==> config.mk <==
export PLATFORM = asap7
export DESIGN_NAME = mem_port_arbiter_flat
export DESIGN_NICKNAME = d
export VERILOG_FILES = /design/src/rtl/mem_port_arbiter_if.sv /design/src/rtl/mem_port_arbiter.sv /design/src/flat_wrapper.sv
export SDC_FILE = /design/constraint.sdc
export NUM_CORES = 1
export LEC_CHECK = 0
export ABC_AREA = 1
export CAP_MARGIN = 40
export CORE_MARGIN = 1.2
export CORE_UTILIZATION = 60
export CORNER = TC
export DETAILED_ROUTE_END_ITERATION = 10
export DONT_BUFFER_PORTS = 1
export PLACE_DENSITY = 0.74
export SYNTH_ARGS = -nofsm -noshare
export SYNTH_HDL_FRONTEND = slang
export SYNTH_SLANG_ARGS = --single-unit
==> constraint.sdc <==
# times in ps, capacitances in fF
create_clock -name clk -period 260 [get_ports clk]
set_input_delay 39 -clock clk [delete_from_list [all_inputs] [get_ports clk]]
set_output_delay 39 -clock clk [all_outputs]
set_load 1 [all_outputs]
==> src/rtl/mem_port_arbiter_if.sv <==
// Signal bundle between the LC-3b core's IF/MEM ports, the arbiter and the single physical memory port.
// The slave modport is the arbiter's view. The master modport is the surrounding core plus memory.
interface mem_port_arbiter_if #(
    parameter int DATA_WIDTH = 16,
    parameter int ADDR_WIDTH = 16
);
    logic [ADDR_WIDTH-1:0] if_memaddr;
    logic                  if_memread;
    logic [1:0]            if_mem_byte_enable;
    logic                  if_mem_resp;
    logic [DATA_WIDTH-1:0] if_mem_rdata;

    logic [ADDR_WIDTH-1:0] mem_memaddr;
    logic                  mem_memread;
    logic                  mem_memwrite;
    logic [DATA_WIDTH-1:0] mem_mem_wdata;
    logic [1:0]            mem_mem_byte_enable;
    logic                  mem_mem_resp;
    logic [DATA_WIDTH-1:0] mem_mem_rdata;

    logic [ADDR_WIDTH-1:0] pmem_address;
    logic                  pmem_read;
    logic                  pmem_write;
    logic [DATA_WIDTH-1:0] pmem_wdata;
    logic [1:0]            pmem_byte_enable;
    logic                  pmem_resp;
    logic [DATA_WIDTH-1:0] pmem_rdata;

    modport slave (
        input  if_memaddr, if_memread, if_mem_byte_enable,
        input  mem_memaddr, mem_memread, mem_memwrite, mem_mem_wdata, mem_mem_byte_enable,
        input  pmem_resp, pmem_rdata,
        output if_mem_resp, if_mem_rdata, mem_mem_resp, mem_mem_rdata,
        output pmem_address, pmem_read, pmem_write, pmem_wdata, pmem_byte_enable
    );

    modport master (
        output if_memaddr, if_memread, if_mem_byte_enable,
        output mem_memaddr, mem_memread, mem_memwrite, mem_mem_wdata, mem_mem_byte_enable,
        output pmem_resp, pmem_rdata,
        input  if_mem_resp, if_mem_rdata, mem_mem_resp, mem_mem_rdata,
        input  pmem_address, pmem_read, pmem_write, pmem_wdata, pmem_byte_enable
    );
endinterface

==> src/rtl/mem_port_arbiter.sv <==
// Merges the LC-3b IF and MEM ports onto one physical memory port, one transaction at a time.
// MEM has priority, and a saturating starvation counter forces an IF grant after STARVE_LIMIT MEM grants.
module mem_port_arbiter #(
    parameter int DATA_WIDTH   = 16,
    parameter int ADDR_WIDTH   = 16,
    parameter int STARVE_LIMIT = 4
) (
    input  logic                  clk,
    input  logic                  reset,
    mem_port_arbiter_if.slave     bus
);
    typedef enum logic [1:0] {
        ST_IDLE      = 2'd0,
        ST_SERVE_IF  = 2'd1,
        ST_SERVE_MEM = 2'd2
    } state_t;

    state_t                r_state;
    logic [3:0]            r_starve_cnt;
    logic [ADDR_WIDTH-1:0] r_pmem_address;
    logic                  r_pmem_read;
    logic                  r_pmem_write;
    logic [DATA_WIDTH-1:0] r_pmem_wdata;
    logic [1:0]            r_pmem_byte_enable;

    logic w_mem_req;
    logic w_if_req;
    logic w_starved;
    logic w_if_wins;

    assign w_mem_req = bus.mem_memread | bus.mem_memwrite;
    assign w_if_req  = bus.if_memread;
    assign w_starved = (r_starve_cnt >= 4'(STARVE_LIMIT));
    assign w_if_wins = w_if_req & (~w_mem_req | w_starved);

    always_ff @(posedge clk or posedge reset) begin
        if (reset) begin
            r_state            <= ST_IDLE;
            r_starve_cnt       <= '0;
            r_pmem_address     <= '0;
            r_pmem_read        <= 1'b0;
            r_pmem_write       <= 1'b0;
            r_pmem_wdata       <= '0;
            r_pmem_byte_enable <= '0;
        end else begin
            case (r_state)
                ST_IDLE: begin
                    if (w_if_wins) begin
                        r_state            <= ST_SERVE_IF;
                        r_starve_cnt       <= '0;
                        r_pmem_address     <= bus.if_memaddr;
                        r_pmem_byte_enable <= bus.if_mem_byte_enable;
                        r_pmem_read        <= 1'b1;
                        r_pmem_write       <= 1'b0;
                    end else if (w_mem_req) begin
                        r_state            <= ST_SERVE_MEM;
                        r_pmem_address     <= bus.mem_memaddr;
                        r_pmem_byte_enable <= bus.mem_mem_byte_enable;
                        r_pmem_wdata       <= bus.mem_mem_wdata;
                        // read+write together is illegal and resolves to a write
                        r_pmem_write       <= bus.mem_memwrite;
                        r_pmem_read        <= ~bus.mem_memwrite;
                        if (!w_if_req)
                            r_starve_cnt <= '0;
                        else if (r_starve_cnt != 4'hF)
                            r_starve_cnt <= r_starve_cnt + 4'd1;
                    end
                end
                ST_SERVE_IF, ST_SERVE_MEM: begin
                    if (bus.pmem_resp) begin
                        r_state      <= ST_IDLE;
                        r_pmem_read  <= 1'b0;
                        r_pmem_write <= 1'b0;
                    end
                end
                default: r_state <= ST_IDLE;
            endcase
        end
    end

    assign bus.pmem_address     = r_pmem_address;
    assign bus.pmem_read        = r_pmem_read;
    assign bus.pmem_write       = r_pmem_write;
    assign bus.pmem_wdata       = r_pmem_wdata;
    assign bus.pmem_byte_enable = r_pmem_byte_enable;

    assign bus.if_mem_resp   = (r_state == ST_SERVE_IF)  & bus.pmem_resp;
    assign bus.mem_mem_resp  = (r_state == ST_SERVE_MEM) & bus.pmem_resp;
    assign bus.if_mem_rdata  = bus.pmem_rdata;
    assign bus.mem_mem_rdata = bus.pmem_rdata;
endmodule
==> src/flat_wrapper.sv <==
// flat-port wrapper written by rule: the top's interface ports become plain ports
module mem_port_arbiter_flat 
#(
    parameter int DATA_WIDTH   = 16,
    parameter int ADDR_WIDTH   = 16,
    parameter int STARVE_LIMIT = 4
)
  (clk, reset, bus_if_memaddr, bus_if_memread, bus_if_mem_byte_enable, bus_mem_memaddr, bus_mem_memread, bus_mem_memwrite, bus_mem_mem_wdata, bus_mem_mem_byte_enable, bus_pmem_resp, bus_pmem_rdata, bus_if_mem_resp, bus_if_mem_rdata, bus_mem_mem_resp, bus_mem_mem_rdata, bus_pmem_address, bus_pmem_read, bus_pmem_write, bus_pmem_wdata, bus_pmem_byte_enable);
  mem_port_arbiter_if #(.DATA_WIDTH(DATA_WIDTH), .ADDR_WIDTH(ADDR_WIDTH)) bus_i ();
  input  logic clk;
  input  logic reset;
  input wire logic [$bits(bus_i.if_memaddr)-1:0] bus_if_memaddr;
  input wire logic [$bits(bus_i.if_memread)-1:0] bus_if_memread;
  input wire logic [$bits(bus_i.if_mem_byte_enable)-1:0] bus_if_mem_byte_enable;
  input wire logic [$bits(bus_i.mem_memaddr)-1:0] bus_mem_memaddr;
  input wire logic [$bits(bus_i.mem_memread)-1:0] bus_mem_memread;
  input wire logic [$bits(bus_i.mem_memwrite)-1:0] bus_mem_memwrite;
  input wire logic [$bits(bus_i.mem_mem_wdata)-1:0] bus_mem_mem_wdata;
  input wire logic [$bits(bus_i.mem_mem_byte_enable)-1:0] bus_mem_mem_byte_enable;
  input wire logic [$bits(bus_i.pmem_resp)-1:0] bus_pmem_resp;
  input wire logic [$bits(bus_i.pmem_rdata)-1:0] bus_pmem_rdata;
  output wire logic [$bits(bus_i.if_mem_resp)-1:0] bus_if_mem_resp;
  output wire logic [$bits(bus_i.if_mem_rdata)-1:0] bus_if_mem_rdata;
  output wire logic [$bits(bus_i.mem_mem_resp)-1:0] bus_mem_mem_resp;
  output wire logic [$bits(bus_i.mem_mem_rdata)-1:0] bus_mem_mem_rdata;
  output wire logic [$bits(bus_i.pmem_address)-1:0] bus_pmem_address;
  output wire logic [$bits(bus_i.pmem_read)-1:0] bus_pmem_read;
  output wire logic [$bits(bus_i.pmem_write)-1:0] bus_pmem_write;
  output wire logic [$bits(bus_i.pmem_wdata)-1:0] bus_pmem_wdata;
  output wire logic [$bits(bus_i.pmem_byte_enable)-1:0] bus_pmem_byte_enable;
  assign bus_i.if_memaddr = bus_if_memaddr;
  assign bus_i.if_memread = bus_if_memread;
  assign bus_i.if_mem_byte_enable = bus_if_mem_byte_enable;
  assign bus_i.mem_memaddr = bus_mem_memaddr;
  assign bus_i.mem_memread = bus_mem_memread;
  assign bus_i.mem_memwrite = bus_mem_memwrite;
  assign bus_i.mem_mem_wdata = bus_mem_mem_wdata;
  assign bus_i.mem_mem_byte_enable = bus_mem_mem_byte_enable;
  assign bus_i.pmem_resp = bus_pmem_resp;
  assign bus_i.pmem_rdata = bus_pmem_rdata;
  assign bus_if_mem_resp = bus_i.if_mem_resp;
  assign bus_if_mem_rdata = bus_i.if_mem_rdata;
  assign bus_mem_mem_resp = bus_i.mem_mem_resp;
  assign bus_mem_mem_rdata = bus_i.mem_mem_rdata;
  assign bus_pmem_address = bus_i.pmem_address;
  assign bus_pmem_read = bus_i.pmem_read;
  assign bus_pmem_write = bus_i.pmem_write;
  assign bus_pmem_wdata = bus_i.pmem_wdata;
  assign bus_pmem_byte_enable = bus_i.pmem_byte_enable;
  mem_port_arbiter #(.DATA_WIDTH(DATA_WIDTH), .ADDR_WIDTH(ADDR_WIDTH), .STARVE_LIMIT(STARVE_LIMIT)) u_core (.clk(clk), .reset(reset), .bus(bus_i));
endmodule
After elaboration in Yosys (flattened, before gate mapping). Index checks and enable logic that the tools add are counted.

Register bits after elaboration: 42. Word-level logic and storage cells: 51. Input bits: 74.

Add/sub/neg operators: 1. Reductions and logical operators: 9. Order comparisons: 1. Mux-type cells: 19. Eq/ne operators: 6. Bitwise operators: 8.

Operators with widths (count): $mux W16 (2); $mux W4 (4); $mux W2 (5); $reduce_and A3 Y1 (3); $ne A3 B1 Y1 const B (2); $mux W1 (5); $add A4 B1 Y4 const B (1); $ge A4 B3 Y1 const B (1); $ne A4 B4 Y1 const B (1); $pmux W1 S2 (2); $pmux W2 S2 (1); $reduce_and A2 Y1 (2); $reduce_bool A2 Y1 (2); $and A1 B1 Y1 (3); $not A1 Y1 (3); $eq A2 B1 Y1 const B (1); $eq A2 B2 Y1 const B (1); $logic_not A2 Y1 (1); $ne A2 B2 Y1 const B (1); $or A1 B1 Y1 (2); $reduce_or A2 Y1 (1).

Logic depth before layout (Yosys ltp).
Depth after elaboration: 6. Mapped depth: 6.

Worst setup path before layout. OpenSTA, ideal clock, no wires.

Path type: register to register. Start point: reg u_core.r_state[1]. End point: reg u_core.r_pmem_wdata[0], in the netlist u_core.bus.pmem_wdata[0]. Buffers on the path: 1. Clock period less this slack: 233.1 ps. Data required time: 233.1 ps. Setup slack: 26.9 ps. Stages on the path, launching flop included: 6. Arrival time: 206.2 ps. Cells stage by stage: DFFASRHQNx1 NAND2x2 AOI211x1 BUFx6f NAND2x2 OAI21x1.

Longest elaborated chain between the ends: 2.

Ends and longest elaborated chain: start: declaration (RTL line mem_port_arbiter.sv:18) `state_t r_state;`; start signal: assignment (RTL line mem_port_arbiter.sv:38) `r_state <= ST_IDLE;`; start signal: assignment (RTL line mem_port_arbiter.sv:49) `r_state <= ST_SERVE_IF;`; start signal: assignment (RTL line mem_port_arbiter.sv:56) `r_state <= ST_SERVE_MEM;`; $logic_not A2 Y1 (RTL line mem_port_arbiter.sv:46) `case (r_state)`; $reduce_and A3 Y1 (no source line); end signal: assignment (RTL line mem_port_arbiter.sv:59) `r_pmem_wdata <= bus.mem_mem_wdata;`; end: declaration (RTL line mem_port_arbiter.sv:23) `logic [DATA_WIDTH-1:0] r_pmem_wdata;`.

No other way between the ends. A chain may end at the register's enable or synchronous reset.

Worst setup path in the final report.
Start point: reg u_core.r_state[0]. End point: reg u_core.r_pmem_address[2], in the netlist u_core.bus.pmem_address[2].

Longest elaborated chain between the ends: 2.

Ends and longest elaborated chain: $logic_not A2 Y1 (RTL line mem_port_arbiter.sv:46); $reduce_and A2 Y1 (no source line); end signal: assignment (RTL line mem_port_arbiter.sv:51) `r_pmem_address <= bus.if_memaddr;`; end signal: assignment (RTL line mem_port_arbiter.sv:57) `r_pmem_address <= bus.mem_memaddr;`; end: declaration (RTL line mem_port_arbiter.sv:20) `logic [ADDR_WIDTH-1:0] r_pmem_address;`.

No other way between the ends.

==> impl_metrics.tcl <==
set metrics [dict create \
    io_buffers 0 \
    crit_type "reg -> reg" \
    dieArea_sq_um 108 \
    drc 0 \
    grt_pass1_vias 2549 \
    final_util_pct 75.6 \
    vias_per_cell 5.95 \
    initial_utilization_pct 64.0 \
    die_w_um 10.4 \
    p_leak_nw 28.3 \
    place_congestion 0.530 \
    fin_crit_ps 252 \
    maxCapViolCount 0 \
    synth_cell_types 20 \
    cts_tree "done" \
    setup_tns_ps 0 \
    cp_num_buf_inv 2 \
    core_area_sq_um 59.6 \
    cts_buffer_depth 2 \
    hold_viol 0 \
    status "complete, no violations" \
    slew_headroom_pct 62.0 \
    postSynthAreaPerCell_sq_um 0.125 \
    synthCells 305 \
    numCtsBuffers 5 \
    synth_simple_gate_area_share_pct 21.4 \
    reg2reg_slack_ps 8 \
    cts_num_sinks 41 \
    critical_path.max_fanout 20 \
    worst_path_largest_cell_delay_ps 79 \
    endpoint_kind "flop" \
    drive_above_1_share_pct 27.5 \
    routedWlPerCell_um 1.62 \
    worst_path_max_delay_cell "DFFASRHQNx1" \
    grt_max_degree 42 \
    critPathMostFrequentCell "AOI21x1" \
    startpoint_type "flop" \
    finalNetCount 462 \
    die_h_um 10.4 \
    worstSkewPairLatency_ps 53 \
    synth_comb_area_leader "simple AND/OR/NAND/NOR gates" \
    required_ps 298 \
    fmaxAchievable_mhz 3960 \
    worstMarginPinSlew_ps 122 \
    arrival_ps 290 \
    htreeDepth 2 \
    yosys_warnings 1 \
    dr.pass1.iters 2 \
    cts-root-buf "BUFx2" \
    min_path_type "in -> async" \
    clock_skew_ps 5.23 \
    synth_compound_area_share_pct 20.1 \
    overflow 0 \
    postCtsSetupBuffers 0 \
    ios 144 \
    gr-usage-all-layers_pct 8.44 \
    post-route-period-util_pct 97.1 \
    areaGrowthSynthToFinish_pct 18.2 \
    crit_chain "NAND2x2 > AOI21x1 > BUFx4 > NOR2x1 > AOI21x1 > BUFx2" \
    num_antenna_cells 0 \
    vias 2649 \
    dr.first_iter.drc_count 45 \
    ir_drop_mv 5.49 \
    num_rows 28 \
    rsz0062_at_grt "false" \
    ant_nets 0 \
    powerDensity_nw_per_um2 22800 \
    maxSlewViolCount 0 \
    synth_fa_ha_area_share_pct 0 \
    routed_wl_um 721 \
    finalSetupViolations 0 \
    grt_pass1_wl_mm 1.18 \
    cp_top_family "flip-flops" \
    seq_area_frac_synth_pct 40.7 \
    syn_area_sq_um 38.1 \
    dp_hpwl_um 499 \
    clk_pin_slew_worst_paths_ps 38 \
    synthXorXnorAreaFrac_pct 0.841 \
    yosys_register_bits 41 \
]
[cell usage after synthesis]
master | count | area [sq um]
INVx1 | 62 | 2.71
AOI21x1 | 41 | 4.78
DFFASRHQNx1 | 41 | 15.5
NOR2x1 | 40 | 3.50
BUFx2 | 37 | 2.70
NAND2x1 | 30 | 2.62
OAI21x1 | 21 | 2.45
NAND2x2 | 11 | 1.60
BUFx3 | 5 | 0.437
AND3x1 | 3 | 0.262
AND2x2 | 2 | 0.175
AO21x1 | 2 | 0.175
BUFx6f | 2 | 0.292
XOR2x2 | 2 | 0.321
AOI211x1 | 1 | 0.175
BUFx4f | 1 | 0.117
INVx2 | 1 | 0.0583
INVx3 | 1 | 0.0729
OA21x2 | 1 | 0.102
TIEHIx1 | 1 | 0.0437
[final timing paths]
check,startpoint,to,cells after the start
max in group asynchronous,reset,u_core.bus.pmem_address[15]$_DFFE_PP0P_,2
min reg2reg,u_core.bus.pmem_wdata[0]$_DFFE_PP0P_,u_core.bus.pmem_wdata[0]$_DFFE_PP0P_,1
max,u_core.r_state[0]$_DFFE_PP0P_,u_core.bus.pmem_address[2]$_DFFE_PP0P_,6
max reg2reg,u_core.r_state[0]$_DFFE_PP0P_,u_core.bus.pmem_address[2]$_DFFE_PP0P_,6
min in group clk,bus_mem_memwrite,u_core.bus.pmem_read$_DFFE_PP0P_,4
min,reset,u_core.bus.pmem_wdata[13]$_DFFE_PP0P_,2
[layout make-up]
class	instances	area, sq um
clock buffer	8	0.919
tap	56	1.63
tie	41	1.79
timing repair buffer	81	6.11
multi-input combinational	154	16.2
fill	310	14.5
sequential	41	15.5
inverter	64	2.84
[layer usage]
layer / share of wire, % / wire length (um) / global-route usage (%)
M7: 0 / 0 / 0
M6: 0 / 0 / 0.119
M5: 9.3 / 67 / 4.63
M4: 12 / 87 / 3.70
M3: 44 / 320 / 15.9
M2: 34 / 244 / 17.3
[flip-flops by register name (all words and copies together), names as in the netlist]
signal / cells
u_core.bus.pmem_address: 16
u_core.bus.pmem_byte_enable: 2
u_core.bus.pmem_read: 1
u_core.bus.pmem_wdata: 16
u_core.bus.pmem_write: 1
u_core.r_starve_cnt: 3
u_core.r_state: 2
[placed cells by master, fill, tap and decap left out, drive strengths merged]
cell        n
DFFASRHQN  41
NOR2       40
TIEHI      41
AND3        3
OAI21      21
AOI21      41
XOR2        2
OA21        1
BUF        89
INV        64
AOI211      1
AND2        2
AO21        2
NAND2      41
[power breakdown]
group / internal (mW) / total, mW / leakage, nW / switching [mW]
logic: 0.213 / 0.533 / 19.9 / 0.320
registers: 0.319 / 0.371 / 7.25 / 0.0525
clock network: 0.0614 / 0.121 / 1.13 / 0.0595
total: 0.594 / 1.03 / 28.3 / 0.432
[logic make-up (layout without fill, tap and decap cells)]
logic type / count (synthesis) / count (layout)
simple gates: 86 / 86
xor+xnor: 2 / 2
buf+inv: 109 / 153
other cells: 1 / 41
flops: 41 / 41
compound gates: 66 / 66
[stage by stage]
step | worst slack, ps | total power, mW | area, sq um | hold WS, ps | cells
global placement | 29.0 | 0.815 | 38.7 | 43.9 | 363
floorplan | 26.9 | 0.795 | 39.9 | 43.6 | 345
finish | 7.58 | 1.03 | 45.1 | 2.15 | 445
detailed placement | 26.5 | 0.821 | 38.7 | 44.1 | 363
global route | 2.87 | 1.07 | 45.1 | 3.26 | 445
CTS | 6.92 | 1.03 | 44.9 | 0.711 | 444
[timing repair]
| action | 4_1_cts | 5_1_grt |
|---|---|---|
| resized for setup | 0 | 3 |
| endpoints found under the hold margin | 37 | 1 |
| setup endpoints to repair | 0 | 5 |
| hold buffers | 73 | 1 |
(Power assumes the default switching activity.)
